===== src/rtl/cache_pkg.sv =====
// Shared types and constants for the cache controller.
package cache_pkg;

  typedef enum logic [2:0] {
    IDLE   = 3'd0,
    LOOKUP = 3'd1,
    EVICT  = 3'd2,
    FETCH  = 3'd3,
    FILL   = 3'd4
  } state_t;

  // CAM write strobe is active low.
  localparam logic CAM_WRITE_EN = 1'b0;

endpackage


===== src/rtl/sat_counter.sv =====
// Saturating up-counter: sticks at all-ones instead of wrapping.
module sat_counter #(
  parameter int unsigned W = 16
) (
  input  logic         clk,
  input  logic         rst_,
  input  logic         inc,
  output logic [W-1:0] count
);

  logic [W-1:0] count_q;

  always_ff @(posedge clk or negedge rst_) begin
    if (!rst_) begin
      count_q <= '0;
    end else if (inc && (count_q != {W{1'b1}})) begin
      count_q <= count_q + W'(1);
    end
  end

  assign count = count_q;

endmodule


===== src/rtl/cache_ctrl.sv =====
// Read-only cache controller in front of a tag-matching CAM: lookup, round-robin
// eviction when full, backing-memory fetch, fill, and hit/miss statistics.
module cache_ctrl
  import cache_pkg::*;
#(
  parameter int unsigned WORDS     = 8,
  parameter int unsigned BITS      = 8,
  parameter int unsigned TAG_SZ    = 8,
  parameter int          ADDR_LEFT = $clog2(WORDS) - 1,
  parameter int unsigned CNT_W     = 16
) (
  input  logic                 clk,
  input  logic                 rst_,
  input  logic                 req_valid,
  input  logic [TAG_SZ-1:0]    req_tag,
  output logic                 req_ready,
  output logic                 rsp_valid,
  output logic [BITS-1:0]      rsp_data,
  output logic [TAG_SZ-1:0]    cam_check_tag,
  output logic                 cam_read,
  input  logic [BITS-1:0]      cam_data,
  input  logic                 cam_hit,
  input  logic                 cam_full,
  output logic                 cam_write_,
  output logic [ADDR_LEFT:0]   cam_w_addr,
  output logic [BITS-1:0]      cam_wdata,
  output logic [TAG_SZ-1:0]    cam_new_tag,
  output logic                 cam_new_valid,
  output logic                 mem_req,
  output logic [TAG_SZ-1:0]    mem_addr,
  input  logic                 mem_ack,
  input  logic [BITS-1:0]      mem_rdata,
  output logic [CNT_W-1:0]     hit_cnt,
  output logic [CNT_W-1:0]     miss_cnt
);

  localparam int unsigned AW = ADDR_LEFT + 1;

  state_t            state_q, state_d;
  logic [TAG_SZ-1:0] tag_q, tag_d;
  logic [BITS-1:0]   data_q, data_d;
  logic [AW-1:0]     victim_q, victim_d;
  logic              rsp_valid_q, rsp_valid_d;
  logic [BITS-1:0]   rsp_data_q, rsp_data_d;
  logic              hit_inc, miss_inc;

  always_ff @(posedge clk or negedge rst_) begin
    if (!rst_) begin
      state_q     <= IDLE;
      tag_q       <= '0;
      data_q      <= '0;
      victim_q    <= '0;
      rsp_valid_q <= 1'b0;
      rsp_data_q  <= '0;
    end else begin
      state_q     <= state_d;
      tag_q       <= tag_d;
      data_q      <= data_d;
      victim_q    <= victim_d;
      rsp_valid_q <= rsp_valid_d;
      rsp_data_q  <= rsp_data_d;
    end
  end

  // Next-state and Moore decode of the CAM / memory strobes.
  always_comb begin
    state_d       = state_q;
    tag_d         = tag_q;
    data_d        = data_q;
    victim_d      = victim_q;
    rsp_valid_d   = 1'b0;
    rsp_data_d    = rsp_data_q;
    hit_inc       = 1'b0;
    miss_inc      = 1'b0;
    req_ready     = 1'b0;
    cam_read      = 1'b0;
    cam_write_    = ~CAM_WRITE_EN;
    cam_new_valid = 1'b0;
    mem_req       = 1'b0;

    case (state_q)
      IDLE: begin
        req_ready = 1'b1;
        if (req_valid) begin
          tag_d   = req_tag;
          state_d = LOOKUP;
        end
      end
      LOOKUP: begin
        cam_read = 1'b1;
        if (cam_hit) begin
          rsp_valid_d = 1'b1;
          rsp_data_d  = cam_data;
          hit_inc     = 1'b1;
          state_d     = IDLE;
        end else begin
          miss_inc = 1'b1;
          state_d  = cam_full ? EVICT : FETCH;
        end
      end
      EVICT: begin
        cam_write_ = CAM_WRITE_EN;
        victim_d   = (victim_q == AW'(WORDS - 1)) ? '0 : victim_q + AW'(1);
        state_d    = FETCH;
      end
      FETCH: begin
        mem_req = 1'b1;
        if (mem_ack) begin
          data_d  = mem_rdata;
          state_d = FILL;
        end
      end
      FILL: begin
        // The CAM picks its first empty slot, i.e. the victim freed in EVICT.
        cam_write_    = CAM_WRITE_EN;
        cam_new_valid = 1'b1;
        rsp_valid_d   = 1'b1;
        rsp_data_d    = data_q;
        state_d       = IDLE;
      end
      default: state_d = IDLE;
    endcase
  end

  assign cam_check_tag = tag_q;
  assign cam_new_tag   = tag_q;
  assign cam_wdata     = data_q;
  assign mem_addr      = tag_q;
  assign cam_w_addr    = victim_q;
  assign rsp_valid     = rsp_valid_q;
  assign rsp_data      = rsp_data_q;

  sat_counter #(.W(CNT_W)) u_hit_cnt (
    .clk   (clk),
    .rst_  (rst_),
    .inc   (hit_inc),
    .count (hit_cnt)
  );

  sat_counter #(.W(CNT_W)) u_miss_cnt (
    .clk   (clk),
    .rst_  (rst_),
    .inc   (miss_inc),
    .count (miss_cnt)
  );

endmodule

===== config.mk =====
export PLATFORM = asap7
export DESIGN_NAME = cache_ctrl
export DESIGN_NICKNAME = d
export VERILOG_FILES = /design/src/rtl/cache_pkg.sv /design/src/rtl/sat_counter.sv /design/src/rtl/cache_ctrl.sv
export SDC_FILE = /design/constraint.sdc
export NUM_CORES = 1
export LEC_CHECK = 0
export BUFFER_PORTS_ARGS = -buffer_cell BUFx4_ASAP7_75t_R
export CAP_MARGIN = 0
export CORE_UTILIZATION = 51
export CORNER = BC
export CTS_CLUSTER_DIAMETER = 20
export DETAILED_ROUTE_END_ITERATION = 12
export HOLD_SLACK_MARGIN = 15.0
export MAX_ROUTING_LAYER = M5
export PLACE_DENSITY = 0.79
export SYNTH_ARGS = -nofsm -noshare
export SYNTH_HDL_FRONTEND = slang
export SYNTH_SLANG_ARGS = --single-unit

===== constraint.sdc =====
# times in ps, capacitances in fF
create_clock -name clk -period 260 [get_ports clk]
set_clock_uncertainty 5 [all_clocks]
set_input_delay 26 -clock clk [delete_from_list [all_inputs] [get_ports clk]]
set_output_delay 26 -clock clk [all_outputs]
set_load 2 [all_outputs]

==> results of run 1 <==
## stage by stage
step	hold WS, ps	utilization, %
after CTS	15.2	74.6
after global routing	15.1	75.5
after global placement	34.2	68.6
after detailed placement	34.8	68.6
after floorplan	4.10	-
final	17.4	75.5
## flip-flops by register name, indices dropped and copies added, names as in the netlist
name and count:
rsp_data 8, rsp_valid 1, cam_wdata 8, u_miss_cnt.count 16
cam_check_tag 8, cam_w_addr 3, u_hit_cnt.count 16, state_q 3
## what timing repair did
item | in CTS | in global routing
setup buffers | 0 | 3
hold buffers | 51 | 7
hold endpoints to repair | 84 | 7
endpoints found under the setup margin | 0 | 2
resized for setup | 0 | 0
## worst max path at each step
| stage | slack, ps | startpoint | end |
|---|---|---|---|
| after floorplan | 51 | u_hit_cnt.count[0] | u_hit_cnt.count[13] |
| after global routing | 3 | state_q[1] | cam_new_valid |
| after global placement | 42 | u_miss_cnt.count[2] | u_miss_cnt.count[14] |
| after CTS | 3 | state_q[0] | cam_new_valid |
| after detailed placement | 38 | u_hit_cnt.count[1] | u_hit_cnt.count[13] |
| final | 10 | state_q[1] | cam_write_ |
## synthesized netlist by cell type (all sizes together)
library cell  instances
INV                  77
DFFASRHQN            63
BUF                  28
NOR2                 25
AO21                 23
OR4                  21
XNOR2                18
OA21                 16
OR3                  14
AND2                 11
AOI21                11
OR5                   9
AND4                  6
AND3                  5
AND5                  5
NAND2                 5
AO32                  4
NOR3                  3
OR2                   2
AOI22                 1
OA211                 1
OAI21                 1
TIEHI                 1
## layout make-up
type / instances / area share (%)
tap: 70 / 2.96
clock buffer: 15 / 2.50
multi-input combinational: 181 / 27.6
inverter: 77 / 4.89
timing repair buffer: 175 / 23.3
tie: 63 / 4.00
sequential: 63 / 34.7
clock inverter: 1 / 0.106
## worst register-to-register path, stage by stage (launching register included)
cell         delay [ps]
DFFASRHQNx1          56
OR5x1                38
OR5x1                56
OR4x1                38
XNOR2x2              23
## power by group
part	internal [W]	switching, W	total, W
combinational	0.000651	0.000522	0.00117
sequential	0.000560	0.000130	0.000691
clock	0.000156	0.000128	0.000284
total	0.00137	0.000780	0.00215
## cell families after synthesis
family	count (synthesis)	share of synthesized area, %
XOR/XNOR	18	6.09
buffers and inverters	105	11.3
other	1	0.0904
AO/OA/AOI/OAI	57	11.9
AND/OR/NAND/NOR	106	21.3
flip-flops	63	49.4
## routing by layer
metal  global-route usage [%]  share of wire [%]  up-vias
M3                       19.3                 48      303
M4                       4.53                 14       50
M5                       3.27                4.0        0
M7                          -                  0        -
M1                          -                  -     1503
M2                       20.1                 34     2104
M6                          -                  0        0
==> metrics.txt, run 1 <==
vias in the first global route 3743; post-synthesis sequential area ratio 49.4%; reg2reg path depth 4; R2R Path Start u_hit_cnt.count[1]; worst skew pair latency 45 ps; Final setup viols 0; Final ANT Viol Nets 0; Syn. warnings 1; Seq. cell area 23.9 um^2; fin nets 600; Final Worst Setup Slack 10.5 ps; Tcrit/Tclk final 96.0%; Power Dens Cells 31200 mW/mm^2; worst hold path class in2reg; Syn-to-layout area delta 42.4%; Final GP Congestion 0.613; worst hold endpoint cam_check_tag[0]; drt first-iter violations 113; Clock transition at path regs 21 ps; LEAKAGE roughly 36 nW; Critical R2R Capture u_hit_cnt.count[13]; # fillers 469; Syn Inst Count 350; Die H roughly 12 um; fin area 68.9 um^2; cell breakdown of the critical path BUFx3 -> NAND2x1 -> NOR2x1 -> NOR2x1 -> BUFx4; fin. max-slew vios 0; Die Wd 11.7 um; DRC 0; Max Fclk 4010 MHz; status finished, final reports clean; WP data arrival ~220 ps; Routed WL 1080 um; Setup crit start kind flip-flop; Synth Cell Area 48.4 um^2; Setup TNS 0 ps; family with the most delay on the worst path simple AND/OR/NAND/NOR gates; # diodes 0; root buf cell BUFx2; hold path cells 4; clock sinks 63; GRT overflow 0; worst slew pin tran ~210 ps; synth unique cells 25; Clock Tree Buf Depth 2; share of layout cells above drive strength 1 40.9%; RSZ-0062 raised after global routing no; TritonCTS clock tree done; wire length on M2 364 um; Critical Path Most Common Cell NOR2x1; vias per cell slightly above 6; slowest cell delay on critical path about 46 ps; Hold Startpoint req_tag[0]; area of the multi-input gates around 19 um^2; H-tree depth 3; first-pass GRT wire length 1720 um; dpl ws 38.4 ps; top cell type's share of synthesized area about 49%; total number of vias 3960; dpl cells 568; minimum clock period after layout 250 ps; M3 WL post-DR 520 um; row cnt 35; WS Path Type reg2out; crit path capture type primary output; CTS Buf Count 9; port bufs 110; cell taking the most area after synthesis DFFASRHQNx1; flop2flop setup slack 33 ps; commonest non-fill, non-tap cells in the layout 110 x BUFx4, 77 x INVx1, 68 x BUFx2; routed wire length per instance 1.68 um; half-perimeter wire length after placement 795 um; Tot Pwr 0.00215 W; Max Cap Viol 0; Finished Layout Cells between 600 and 700; buffer and inverter count on the worst path 2; relative slew slack 33.7%; core box area between 90 and 100 um^2; DR pass1 iterations 4; gr usage total around an eighth; Worst VDD drop 0.00972 V; DR WL M4 153 um; top cells by area, synth DFFASRHQNx1 49%, INVx1 7.0%, XNOR2x2 4.6%; Stages on worst setup path 5; critical path fanouts, max 14; slowest CP cell DFFASRHQNx1; largest net degree at the start of global routing 64; Critical Path RT 229 ps; syn avg cell area 0.138 um^2; #FFs+latches synth 63; Starting Density 53.0%; Top Ports 111; commonest non-fill, non-tap cell in the layout BUFx4; Post-DP Area roughly 63 um^2; Die ar. 138 um^2; final hold vios 0
Power figures use the tool's default switching activity.
==> run 2, diff against run 1 <==
==> constraint.sdc (replaced) <==
# times in ps, capacitances in fF
create_clock -name clk -period 260 [get_ports clk]
set_clock_uncertainty 5 [all_clocks]
set_input_delay 13 -clock clk [delete_from_list [all_inputs] [get_ports clk]]
set_output_delay 13 -clock clk [all_outputs]
set_load 2 [all_outputs]
==> run 2 against run 1 <==
Compared with the run above:
- routed wire length grew 9.5%
- combinational power grew 5%
- clock-buffer cell count is the same
- first-iteration DRC count grew 19%
- worst setup slack gained 2.1 ps
- sequential share of layout area shrank 1.2 points
- core utilization grew 2.7 points
- register-to-register slack lost 15 ps
- die area is the same
- sequential power grew 0.9%
- critical path depth shrank 2
- via count grew 4.9%
- highest routed layer unchanged
==> metrics.txt, run 2 (synthesis results as in run 1) <==
status finished, final reports clean (unchanged); worst hold endpoint cam_check_tag[2] (was cam_check_tag[0]); reg2reg path depth 6 (was 4); drt first-iter violations 134 (was 113); port bufs 110 (unchanged); clock sinks 63 (unchanged); first-pass GRT wire length 1900 um (was 1720 um); TritonCTS clock tree done (unchanged); internal power 0.00140 W (was 0.00137 W); Max Fclk 4040 MHz (was 4010 MHz); dpl ws 38.8 ps (was 38.4 ps); worst slew pin tran 218 ps (was 212 ps); largest net degree at the start of global routing 64 (unchanged); Clk network pwr share 12.8% (was 13.2%); Setup TNS 0 ps (unchanged); core box area 91.3 um^2 (unchanged); flop2flop setup slack 17 ps (was 33 ps); sequential fraction of design power 31.6% (was 32.2%); Die H 11.7 um (unchanged); R2R Path Start state_q[0] (was u_hit_cnt.count[1]); Hold Startpoint req_tag[2] (was req_tag[0]); DRC 0 (unchanged); total number of vias 4156 (was 3960); root buf cell BUFx2 (unchanged); WS Path Type reg2out (unchanged); Worst VDD drop 0.00935 V (was 0.00972 V); Final Worst Setup Slack 12.5 ps (was 10.5 ps); crit path capture type primary output (unchanged); # fillers 425 (was 469); GRT overflow 0 (unchanged); DR WL M4 159 um (was 153 um); hold path cells 5 (was 4); M3 WL post-DR 599 um (was 520 um); Power Dens Cells 30900 mW/mm^2 (was 31200 mW/mm^2); Clock transition at path regs 21 ps (about the same); Die ar. 138 um^2 (unchanged); final hold vios 0 (unchanged); WP data arrival 229 ps (was 219 ps); Critical R2R Capture rsp_data[0] (was u_hit_cnt.count[13]); minimum clock period after layout 247 ps (was 250 ps); commonest non-fill, non-tap cell in the layout BUFx4 (unchanged); Setup crit start kind flip-flop (unchanged); # diodes 0 (unchanged); share of layout cells above drive strength 1 44.3% (was 40.9%); Logic pwr share 55.6% (was 54.6%); wire length on M2 382 um (was 364 um); Post-CTS Resized 0 (unchanged); commonest non-fill, non-tap cells in the layout 110 x BUFx4, 107 x BUFx2, 77 x INVx1 (was 110 x BUFx4, 77 x INVx1, 68 x BUFx2); DR pass1 iterations 4 (unchanged); gr usage total 13.9% (was 12.5%); critical path fanouts, max 11 (was 14); Starting Density 53.0% (unchanged); fin nets 635 (was 600); Min Hold Slack 17.4 ps (about the same); Syn-to-layout area delta 47.5% (was 42.4%); Tot Pwr 0.00221 W (was 0.00215 W); RSZ-0062 raised after global routing no (unchanged); routed wire length per instance 1.74 um (was 1.68 um); Setup Buffers After CTS 0 (unchanged); Final GP Congestion 0.613 (unchanged); LEAKAGE 37.0 nW (was 35.5 nW); worst skew pair latency 46 ps (was 45 ps); switching power 0.000806 W (was 0.000780 W); Final ANT Viol Nets 0 (unchanged); vias per cell 6.11 (was 6.14); vias in the first global route 4112 (was 3743); H-tree depth 3 (unchanged); Clock Tree Buf Depth 2 (unchanged); Tcrit/Tclk final 95.2% (was 96.0%); fin. max-slew vios 0 (unchanged); CTS Buf Count 9 (unchanged); relative slew slack 32.0% (was 33.7%); Hold Buf Count CTS 93 (was 51); Max Cap Viol 0 (unchanged); half-perimeter wire length after placement 792 um (was 795 um); row cnt 35 (unchanged); Die Wd 11.7 um (unchanged); Routed WL 1190 um (was 1080 um); worst hold path class in2reg (unchanged); Final setup viols 0 (unchanged); Top Ports 111 (unchanged); Critical Path RT 242 ps (was 229 ps); Sw Share 36.5% (was 36.3%)
[run 2: worst max-delay path, stage by stage (launching register included)]
cell	delay [ps]
DFFASRHQNx1	69
NAND2x1	39
NOR2x1	40
BUFx4	34
[run 2: through the flow]
| step | instance area, um^2 | std cells | utilization, % |
|---|---|---|---|
| 2_1_floorplan | 51.1 | 412 | - |
| 3_3_place_gp | 62.6 | 568 | 68.6 |
| 3_5_place_dp | 62.6 | 568 | 68.6 |
| 4_1_cts | 71.2 | 677 | 77.9 |
| 5_1_grt | 71.4 | 680 | 78.1 |
| 6_report | 71.4 | 680 | 78.1 |
[run 2: worst max path at each step]
stage	startpoint	end	cells after the start
after floorplan	u_hit_cnt.count[0]	u_hit_cnt.count[13]	5
after global placement	u_miss_cnt.count[2]	u_miss_cnt.count[14]	4
after detailed placement	u_hit_cnt.count[1]	u_hit_cnt.count[13]	4
after CTS	state_q[0]	cam_new_valid	3
after global routing	state_q[0]	cam_new_valid	3
final	state_q[0]	cam_new_valid	3
[run 2: area by class of cell]
class                   count  area (um^2)  share of cell area (%)
flip-flops and latches     63         23.9                    33.5
multi-input cells         181         19.0                    26.6
repair buffers            210         18.6                    26.0
inverters                  77         3.37                    4.72
tie cells                  63         2.76                    3.86
well taps                  70         2.04                    2.86
clock buffers              15         1.68                    2.35
clock inverters             1       0.0729                   0.102
[run 2: power groups by stage]
stage,Sequential (W),Combinational (W),Clock [W]
after floorplan,0.000679,0.000739,0
after CTS,0.000695,0.00122,0.000283
after global routing,0.000707,0.00128,0.000296
final,0.000697,0.00123,0.000282
after global placement,0.000701,0.00110,0
after detailed placement,0.000705,0.00111,0
[run 2: layer usage]
| layer | track usage [%] | up-vias | share of wire, % |
|---|---|---|---|
| M4 | 3.77 | 50 | 13 |
| M1 | - | 1574 | - |
| M3 | 22.4 | 326 | 51 |
| M7 | - | - | 0 |
| M2 | 22.4 | 2206 | 32 |
| M6 | - | 0 | 0 |
| M5 | 3.57 | 0 | 3.6 |
==> run 3, diff against run 2 <==
Settings changed: SYNTH_HIERARCHICAL set to 1, SYNTH_MINIMUM_KEEP_SIZE set to 0.
==> run 3 against run 2 <==
Compared with the run above:
- core utilization is 3.3 points lower
- final cell count fell by 2.2%
- worst hold slack gained 0.44 ps
- synthesized cell count shrank 0.29%
- largest power group unchanged
- non-clock buffer count decreased by 2
- register-to-register slack better by 14 ps
- routed wire length shrank 5.1%
- maximum frequency fell by 0.74%
==> metrics.txt, run 3 <==
Die Wd 12.1 um (was 11.7 um); Clock transition at path regs 22 ps (was 21 ps); top-count cell post-synth INVx1 (unchanged); ys async rst share 100% (unchanged); Clock Tree Buf Depth 2 (unchanged); total number of vias 4105 (was 4156); hold path cells 5 (unchanged); WS Path Type reg2out (unchanged); commonest non-fill, non-tap cells in the layout 110 x BUFx4, 104 x BUFx2, 68 x INVx1 (was 110 x BUFx4, 107 x BUFx2, 77 x INVx1); Critical Path RT 242 ps (about the same); #FFs+latches synth 63 (unchanged); worst skew pair latency 43 ps (was 46 ps); Routed WL 1130 um (was 1190 um); commonest non-fill, non-tap cell in the layout BUFx4 (unchanged); Synth Cell Area 51.5 um^2 (was 48.4 um^2); Setup TNS 0 ps (unchanged); row cnt 36 (was 35); Synth top cells by count 68 x INVx1, 63 x DFFASRHQNx1, 28 x BUFx2 (was 77 x INVx1, 63 x DFFASRHQNx1, 25 x BUFx2, 25 x NOR2x1, 23 x AO21x1); Final GP Congestion 0.575 (was 0.613); H-tree depth 3 (unchanged); Min Hold Slack 17.8 ps (was 17.4 ps); fin. max-slew vios 0 (unchanged); largest net degree at the start of global routing 64 (unchanged); vias in the first global route 3951 (was 4112); Tot Pwr 0.00192 W (was 0.00221 W); Max Cap Viol 0 (unchanged); final hold vios 0 (unchanged); reg2reg path depth 6 (unchanged); WP data arrival 231 ps (was 229 ps); CTS Buf Count 9 (unchanged); GRT overflow 0 (unchanged); routed wire length per instance 1.69 um (was 1.74 um); Tcrit/Tclk final 95.9% (was 95.2%); Worst VDD drop 0.00918 V (was 0.00935 V); Die H 12.1 um (was 11.7 um); RSZ-0062 raised after global routing no (unchanged); relative slew slack 34.1% (was 32.0%); Setup Buffers After CTS 0 (unchanged); Starting Density 53.1% (was 53.0%); Setup crit start kind flip-flop (unchanged); worst hold path class in2reg (unchanged); Syn-to-layout area delta 41.1% (was 47.5%); Hold Startpoint req_tag[7] (was req_tag[2]); flop2flop setup slack 32 ps (was 17 ps); top cell type's share of synthesized area 46.3% (was 49.4%); DRC 0 (unchanged); first-pass GRT wire length 1860 um (was 1900 um); status finished, final reports clean (unchanged); Syn. warnings 34 (was 1); # diodes 0 (unchanged); Hold Buf Count CTS 93 (unchanged); port bufs 110 (unchanged); clock sinks 63 (unchanged); dpl cells 558 (was 568); half-perimeter wire length after placement 735 um (was 792 um); Power Dens Cells 26500 mW/mm^2 (was 30900 mW/mm^2); ys flop type DFFASRHQNx1 (unchanged); Syn Inst Count 349 (was 350); minimum clock period after layout 249 ps (was 247 ps); LEAKAGE 37.4 nW (was 37.0 nW); Critical R2R Capture u_miss_cnt/count[5] (was rsp_data[0]); post-synthesis sequential area ratio 46.3% (was 49.4%); Max Fclk 4010 MHz (was 4040 MHz); Post-DP Area 64.5 um^2 (was 62.6 um^2); Final ANT Viol Nets 0 (unchanged); Finished Layout Cells 665 (was 680); Top Ports 111 (unchanged); drt first-iter violations 80 (was 134); crit path capture type primary output (unchanged); Post-CTS Resized 0 (unchanged); fin nets 621 (was 635); share of layout cells above drive strength 1 46.0% (was 44.3%); Final setup viols 0 (unchanged); TritonCTS clock tree done (unchanged); Die ar. 145 um^2 (was 138 um^2); vias per cell 6.17 (was 6.11); worst hold endpoint cam_check_tag[7] (was cam_check_tag[2]); R2R Path Start state_q[1] (was state_q[0]); cell taking the most area after synthesis DFFASRHQNx1 (unchanged); critical path fanouts, max 17 (was 11); synth unique cells 29 (was 25); worst slew pin tran 211 ps (was 218 ps); DR pass1 iterations 4 (unchanged); syn avg cell area 0.148 um^2 (was 0.138 um^2); root buf cell BUFx2 (unchanged); fin area 72.7 um^2 (was 71.4 um^2); core box area 97.1 um^2 (was 91.3 um^2); gr usage total 12.5% (was 13.9%); top cells by area, synth DFFASRHQNx1 46%, OA31x2 6.8%, INVx1 5.8% (was DFFASRHQNx1 49%, INVx1 7.0%, XNOR2x2 4.6%)
-- run 3: layout make-up --
class / count / area, um^2
clock buffer: 13 / 1.37
fill: 460 / 24.4
inverter: 69 / 3.03
multi-input combinational: 177 / 21.1
sequential: 63 / 23.9
tap: 72 / 2.10
tie: 63 / 2.76
timing repair buffer: 208 / 18.4
-- run 3: routing by layer --
metal | wire [um] | vias to the layer above | GRT usage [%]
M5 | 51 | 0 | 2.92
M7 | 0 | - | -
M1 | - | 1555 | -
M4 | 123 | 78 | 3.91
M3 | 578 | 336 | 19.8
M6 | 0 | 0 | -
M2 | 371 | 2136 | 20.2
-- run 3: stage by stage --
stage | setup slack [ps] | utilization (%)
after floorplan | 15.5 | -
after global placement | 40.5 | 66.4
after detailed placement | 36.1 | 66.4
after CTS | 13.6 | 74.8
after global routing | 2.87 | 74.9
final | 10.7 | 74.9
-- run 3: logic make-up after synthesis --
family,count (synthesis),synth area share [%]
xor+xnor,21,6.76
buf+inv,106,12.4
other cells,3,0.255
compound gates,58,14.9
simple gates,98,19.4
flops,63,46.3
-- run 3: report_power, final --
| part | switching, W | total, W | leakage, nW | internal, W |
|---|---|---|---|---|
| sequential | 0.0000919 | 0.000585 | 7.11 | 0.000493 |
| clock | 0.000121 | 0.000240 | 1.04 | 0.000120 |
| combinational | 0.000482 | 0.00110 | 29.2 | 0.000615 |
-- run 3: worst max-delay path, stage by stage, from the launching register on --
cell and delay, ps:
DFFASRHQNx1 46, BUFx3 30, NAND2x2 27, NOR2x1 44, BUFx4 38
-- run 3: how the worst max path moves through the flow --
stage,slack [ps],cells after the start,from,to
2_1_floorplan,16,9,state_q[0],u_miss_cnt/count[5]
3_3_place_gp,41,6,state_q[1],u_miss_cnt/count[5]
3_5_place_dp,36,6,state_q[1],u_miss_cnt/count[5]
4_1_cts,14,4,state_q[0],cam_new_valid
5_1_grt,3,5,state_q[0],cam_write_
6_report,11,4,state_q[0],cam_new_valid
